`config.mk`:
```
export PLATFORM = ihp-sg13g2
export DESIGN_NAME = pipe_stage_skid
export DESIGN_NICKNAME = d
export VERILOG_FILES = /design/src/rtl/pipe_stage_skid.sv
export SDC_FILE = /design/constraint.sdc
export NUM_CORES = 1
export LEC_CHECK = 0
export ABC_AREA = 1
export BUFFER_PORTS_ARGS = -buffer_cell sg13g2_buf_4
export CORE_MARGIN = 24
export CORE_UTILIZATION = 59
export DETAILED_ROUTE_END_ITERATION = 16
export PLACE_DENSITY = 0.94
export SYNTH_ARGS = -nofsm -noshare
export SYNTH_HDL_FRONTEND = slang
export SYNTH_SLANG_ARGS = --single-unit
```
`constraint.sdc`:
```
create_clock -name clk -period 13.6 [get_ports clk]
set_input_delay 1.36 -clock clk [delete_from_list [all_inputs] [get_ports clk]]
set_output_delay 1.36 -clock clk [all_outputs]
set_load 0.03 [all_outputs]
```
`src/rtl/pipe_stage_skid.sv`:
```
// Pipeline stage register with a valid/ready handshake and a 2-entry skid buffer.
// It also has a synchronous flush and saturating stall/bubble counters.
module pipe_stage_skid #(
    parameter int unsigned       DATA_W  = 128,
    parameter int unsigned       CNT_W   = 32,
    parameter logic [DATA_W-1:0] RST_VAL = '0
) (
    input  logic              clk,
    input  logic              rst,
    input  logic              in_valid,
    output logic              in_ready,
    input  logic [DATA_W-1:0] in_data,
    output logic              out_valid,
    input  logic              out_ready,
    output logic [DATA_W-1:0] out_data,
    input  logic              flush,
    input  logic              cnt_clr,
    output logic [CNT_W-1:0]  stall_cnt,
    output logic [CNT_W-1:0]  bubble_cnt
);

    // Bit 0 is main_valid and bit 1 is skid_valid. The 2'b10 pattern cannot be reached.
    typedef enum logic [1:0] {
        EMPTY = 2'b00,
        FULL  = 2'b01,
        SKID  = 2'b11
    } state_t;

    state_t            state;
    state_t            state_nxt;
    logic [DATA_W-1:0] main_data;
    logic [DATA_W-1:0] skid_data;
    logic              in_fire;
    logic              out_fire;
    logic              load_main_in;
    logic              load_main_skid;
    logic              load_skid_in;

    function automatic logic [CNT_W-1:0] sat_inc(input logic [CNT_W-1:0] c);
        return (&c) ? c : c + CNT_W'(1);
    endfunction

    // in_ready comes straight from the state register, so downstream backpressure never reaches upstream combinationally.
    assign in_ready  = ~state[1];
    assign out_valid = state[0];
    assign out_data  = main_data;
    assign in_fire   = in_valid & in_ready;
    assign out_fire  = out_valid & out_ready;

    always_comb begin
        state_nxt      = state;
        load_main_in   = 1'b0;
        load_skid_in   = 1'b0;
        load_main_skid = 1'b0;
        case (state)
            EMPTY: begin
                if (in_fire) begin
                    state_nxt    = FULL;
                    load_main_in = 1'b1;
                end
            end
            FULL: begin
                if (in_fire && out_fire) begin
                    load_main_in = 1'b1;
                end else if (in_fire) begin
                    state_nxt    = SKID;
                    load_skid_in = 1'b1;
                end else if (out_fire) begin
                    state_nxt = EMPTY;
                end
            end
            SKID: begin
                if (out_fire) begin
                    state_nxt      = FULL;
                    load_main_skid = 1'b1;
                end
            end
            default: state_nxt = EMPTY;
        endcase
        // A flush drops every held entry and leaves the payload registers untouched.
        if (flush) begin
            state_nxt      = EMPTY;
            load_main_in   = 1'b0;
            load_skid_in   = 1'b0;
            load_main_skid = 1'b0;
        end
    end

    always_ff @(posedge clk or posedge rst) begin
        if (rst) begin
            state <= EMPTY;
        end else begin
            state <= state_nxt;
        end
    end

    // Payload registers load only on an accepted transfer or a skid-to-main move.
    always_ff @(posedge clk or posedge rst) begin
        if (rst) begin
            main_data <= RST_VAL;
            skid_data <= RST_VAL;
        end else begin
            if (load_main_in) begin
                main_data <= in_data;
            end else if (load_main_skid) begin
                main_data <= skid_data;
            end
            if (load_skid_in) begin
                skid_data <= in_data;
            end
        end
    end

    always_ff @(posedge clk or posedge rst) begin
        if (rst) begin
            stall_cnt  <= '0;
            bubble_cnt <= '0;
        end else if (cnt_clr) begin
            stall_cnt  <= '0;
            bubble_cnt <= '0;
        end else begin
            if (out_valid && !out_ready) begin
                stall_cnt <= sat_inc(stall_cnt);
            end
            if (!out_valid && out_ready) begin
                bubble_cnt <= sat_inc(bubble_cnt);
            end
        end
    end

endmodule

```
==> results <==
- Max-cap violations in this run came to 0.
- Dividing total power by cell area gives a power density of 95.8 nW/um^2.
- Setup violations remaining at the end of the flow were counted as 0.
- The synthesized design contains 322 register bits.
- The total number of vias is 13700.
- The maximum fanout along the worst path is 8.
- The most common library cell in the layout ignoring fill and taps is sg13g2_o21ai_1.
- The maximum vdd drop is 0.00265 V.
- Buffers inserted during clock tree synthesis total 50.
- The standard-cell row count is 56.
- Headroom to the max-slew limit came out at 0.819.
- With fillers left out, the area of the finished cells amounts to 34900 um^2.
- After detailed routing, the wire length on Metal2 is 34900 um.
- The root buffer cell chosen for the clock tree is sg13g2_buf_8.
- The number of port buffers is 327.
- Setup repair after global routing left no endpoint under its margin.
- At the worst endpoint, the required time is 13790 ps.
- The leakage power is 1000 nW.
- Clock latency on the worst-skew pair, taken at its later pin, is 320 ps.
- The max-fanout violation count is 0.
- In this run, the number of DRC markers left after iteration 0 of detailed routing was 1012.
- After floorplanning, the core was sized to cover 45400 um^2.
- The final layout contains routed wiring with a total length of 65600 um.
- The post-synth net total is 1779.
- The buffer depth of the longest clock path is 3.
- After detailed placement, the total cell area comes to 32400 um^2.
- The initial cell density of the core is 0.599.
- Of the synthesized area, sequential elements account for 0.580.
- The CTS tree is done.
- The number of max-slew violations in the final report is 0.
- The hold-fix buffer count after cts is 0.
- By startpoint and endpoint, the worst setup path is classified as register to register.
- The transition time at the pin with the least slew margin is 455 ps.
- For this run, the number of Yosys warnings is 1.
- The flow inserted 0 tap cells.
- In this run, post-CTS repair resized a total of 0 instances.
- The cell area after synthesis is 27200 um^2.
- The highest routing layer actually used is Metal5.
- For this run, the total global-route usage over all layers was measured as 0.122.
- After detailed routing, the Metal3 layer carries 27100 um of wire.
- After detailed routing, the average wire length per cell comes to 30.9 um.
- The full die area is 69000 um^2.
- The number of global-route vias before repair is 13200.
- The post-layout instance count excluding filler cells is 2122.
- At the end of routability-driven placement, the weighted congestion stood at 0.591.
- In the final timing run, aggregate negative setup slack is 0 ps.
- The final setup skew is 8.63 ps.
- The width of the chip is 263 um.
- The sum of overflow across all layers after global routing is 0.
- After synthesis, the netlist uses 27 different library cells.
- The element type at the critical path start is a register.
- The detail route stage leaves a number of antenna-violating nets equal to 0.
- In the layout the commonest cells are 363 x sg13g2_o21ai_1, 327 x sg13g2_buf_4, 322 x sg13g2_dfrbpq_1, 197 x sg13g2_buf_1, 196 x sg13g2_nand2_1.
- Of the cells placed in the final design, the portion with a size suffix greater than 1 is 0.192.
- The tightest min-delay check is of the register to register type.
- The wire-length estimate of the detail-placed layout is 50300 um.
- The signed area change from the synthesized netlist to the final layout is 28.2%.
- Clock tree synthesis found a total of 322 sinks.
- The largest net degree at the start of global routing is 9.
- Data on the critical path arrives at its endpoint at 4110 ps.
- The run finished with clean final reports.
- CTS built an H-tree with a depth of 3.
- The sum of Metal4 wire segment lengths after detailed routing is 3620 um.
- The antenna diode count is 0.
- Fill cells in the final layout number 1633.
- The clock transition time at the flip-flop clock pins of the worst setup and hold paths is 30 ps.
- The remaining routing DRC violations is 0.
- Once placement completed, the tool counted placed cells totaling 2064.
- The average via count per standard cell is 6.45.
- Of the available clock period, the critical path in the final layout requires 0.289.
- Pin placement for this block handled 328 I/O pins.
- For this run, the share of the core covered by cells in the final layout is 0.768.
- The count of endpoints failing hold in the final timing report is 0.
- The first global-routing pass estimated 99500 um of wire.
- The number of setup buffers added after CTS is 0.
- For this run, the post-layout net count is 2250.
- The post-synthesis instance total is 1645.
- The chip height is 263 um.
- The initial antenna violation count was 0.
- The post-synthesis area per instance is 16.5 um^2.
- The timing-limited maximum frequency is 255 MHz.
- The worst setup path is captured at a register.
- The final critical-path required period is 3930 ps.
- The first TritonRoute pass finished after 5 iterations.
-- flip-flops by register name, indices dropped and copies added, names as in the netlist --
signal	cells
skid_data	128
state	2
bubble_cnt	32
stall_cnt	32
out_data	128
-- routing by layer --
layer,vias to the layer above,track usage
Metal1,6620,-
Metal2,6429,0.325
Metal3,638,0.177
Metal4,5,0.00382
Metal5,-,0
-- power breakdown --
group          internal, W  switching (W)  total [W]
clock             0.000569       0.000284   0.000854
sequential         0.00171       0.000130    0.00184
combinational     0.000277       0.000371   0.000648
total              0.00255       0.000786    0.00334
-- worst max-delay path, stage by stage (launching register included) --
cell and delay, ps:
sg13g2_dfrbpq_1 210, sg13g2_nand2_2 80, sg13g2_nor3_2 100, sg13g2_nand4_1 200
sg13g2_nor3_2 160, sg13g2_nand4_1 220, sg13g2_nor3_2 150, sg13g2_nand4_1 310
sg13g2_nor3_2 190, sg13g2_nand4_1 290, sg13g2_nor3_2 210, sg13g2_nand4_1 300
sg13g2_nor3_2 200, sg13g2_nand4_1 440, sg13g2_nand2_2 180, sg13g2_buf_1 180
sg13g2_buf_1 190, sg13g2_nand3_1 110, sg13g2_nand2_1 60
-- stage by stage --
stage | total power (W) | setup WS, ps | hold slack, ps
2_1_floorplan | 0.00218 | 6610 | 270
3_3_place_gp | 0.00245 | 9930 | 279
3_5_place_dp | 0.00248 | 9760 | 284
4_1_cts | 0.00334 | 9770 | 292
5_1_grt | 0.00344 | 9300 | 305
6_report | 0.00334 | 9670 | 290
-- synth_stat cells --
library cell / instances / area share
sg13g2_o21ai_1: 363 / 0.12
sg13g2_dfrbpq_1: 322 / 0.58
sg13g2_nand2_1: 196 / 0.052
sg13g2_nor2_1: 158 / 0.042
sg13g2_inv_1: 143 / 0.029
sg13g2_nand2b_1: 139 / 0.046
sg13g2_buf_1: 88 / 0.023
sg13g2_nand3_1: 60 / 0.020
sg13g2_mux2_1: 37 / 0.025
sg13g2_nand4_1: 33 / 0.013
sg13g2_a21oi_1: 20 / 0.0067
sg13g2_nor3_1: 13 / 0.0043
sg13g2_nor3_2: 12 / 0.0072
sg13g2_nor2b_1: 8 / 0.0027
sg13g2_xnor2_1: 8 / 0.0043
sg13g2_nand2_2: 7 / 0.0028
sg13g2_buf_8: 6 / 0.0052
sg13g2_buf_2: 5 / 0.0017
sg13g2_buf_4: 5 / 0.0027
sg13g2_a21o_1: 4 / 0.0019
sg13g2_a21oi_2: 4 / 0.0021
sg13g2_and2_1: 4 / 0.0013
sg13g2_xor2_1: 4 / 0.0021
sg13g2_nand3b_1: 2 / 0.00093
sg13g2_or2_1: 2 / 0.00067
sg13g2_buf_16: 1 / 0.0017
sg13g2_nor4_1: 1 / 0.00040
-- logic make-up after synthesis --
kind of cell,Yosys count,synth area share
buffers and inverters,248,0.0633
and+or+nand+nor,635,0.194
AOI/OAI and AO/OA,391,0.132
xor gates and xnor gates,12,0.00640
muxes,37,0.0247
DFF,322,0.580
-- layout make-up --
class | count | area, um^2 | area share
flip-flops and latches | 322 | 15800 | 0.452
clock buffers | 58 | 2430 | 0.0698
inverters | 143 | 778 | 0.0223
repair buffers | 524 | 6180 | 0.177
multi-input cells | 1075 | 9720 | 0.279
-- worst paths after layout --
| check | startpoint | to | slack [ps] | depth (start not counted) |
|---|---|---|---|---|
| min | skid_data[99]$_DFFE_PP0P_ | skid_data[99]$_DFFE_PP0P_ | 290 | 2 |
| max | stall_cnt[0]$_DFFE_PP0P_ | stall_cnt[24]$_DFFE_PP0P_ | 9670 | 18 |
| max reg2reg | stall_cnt[0]$_DFFE_PP0P_ | stall_cnt[24]$_DFFE_PP0P_ | 9670 | 18 |
| max in group asynchronous | rst | stall_cnt[23]$_DFFE_PP0P_ | 10880 | 7 |
| min reg2reg | skid_data[99]$_DFFE_PP0P_ | skid_data[99]$_DFFE_PP0P_ | 290 | 2 |
| min in group asynchronous | rst | bubble_cnt[20]$_DFFE_PP0P_ | 1450 | 2 |
Note: power is estimated with default switching activity, not from simulation.
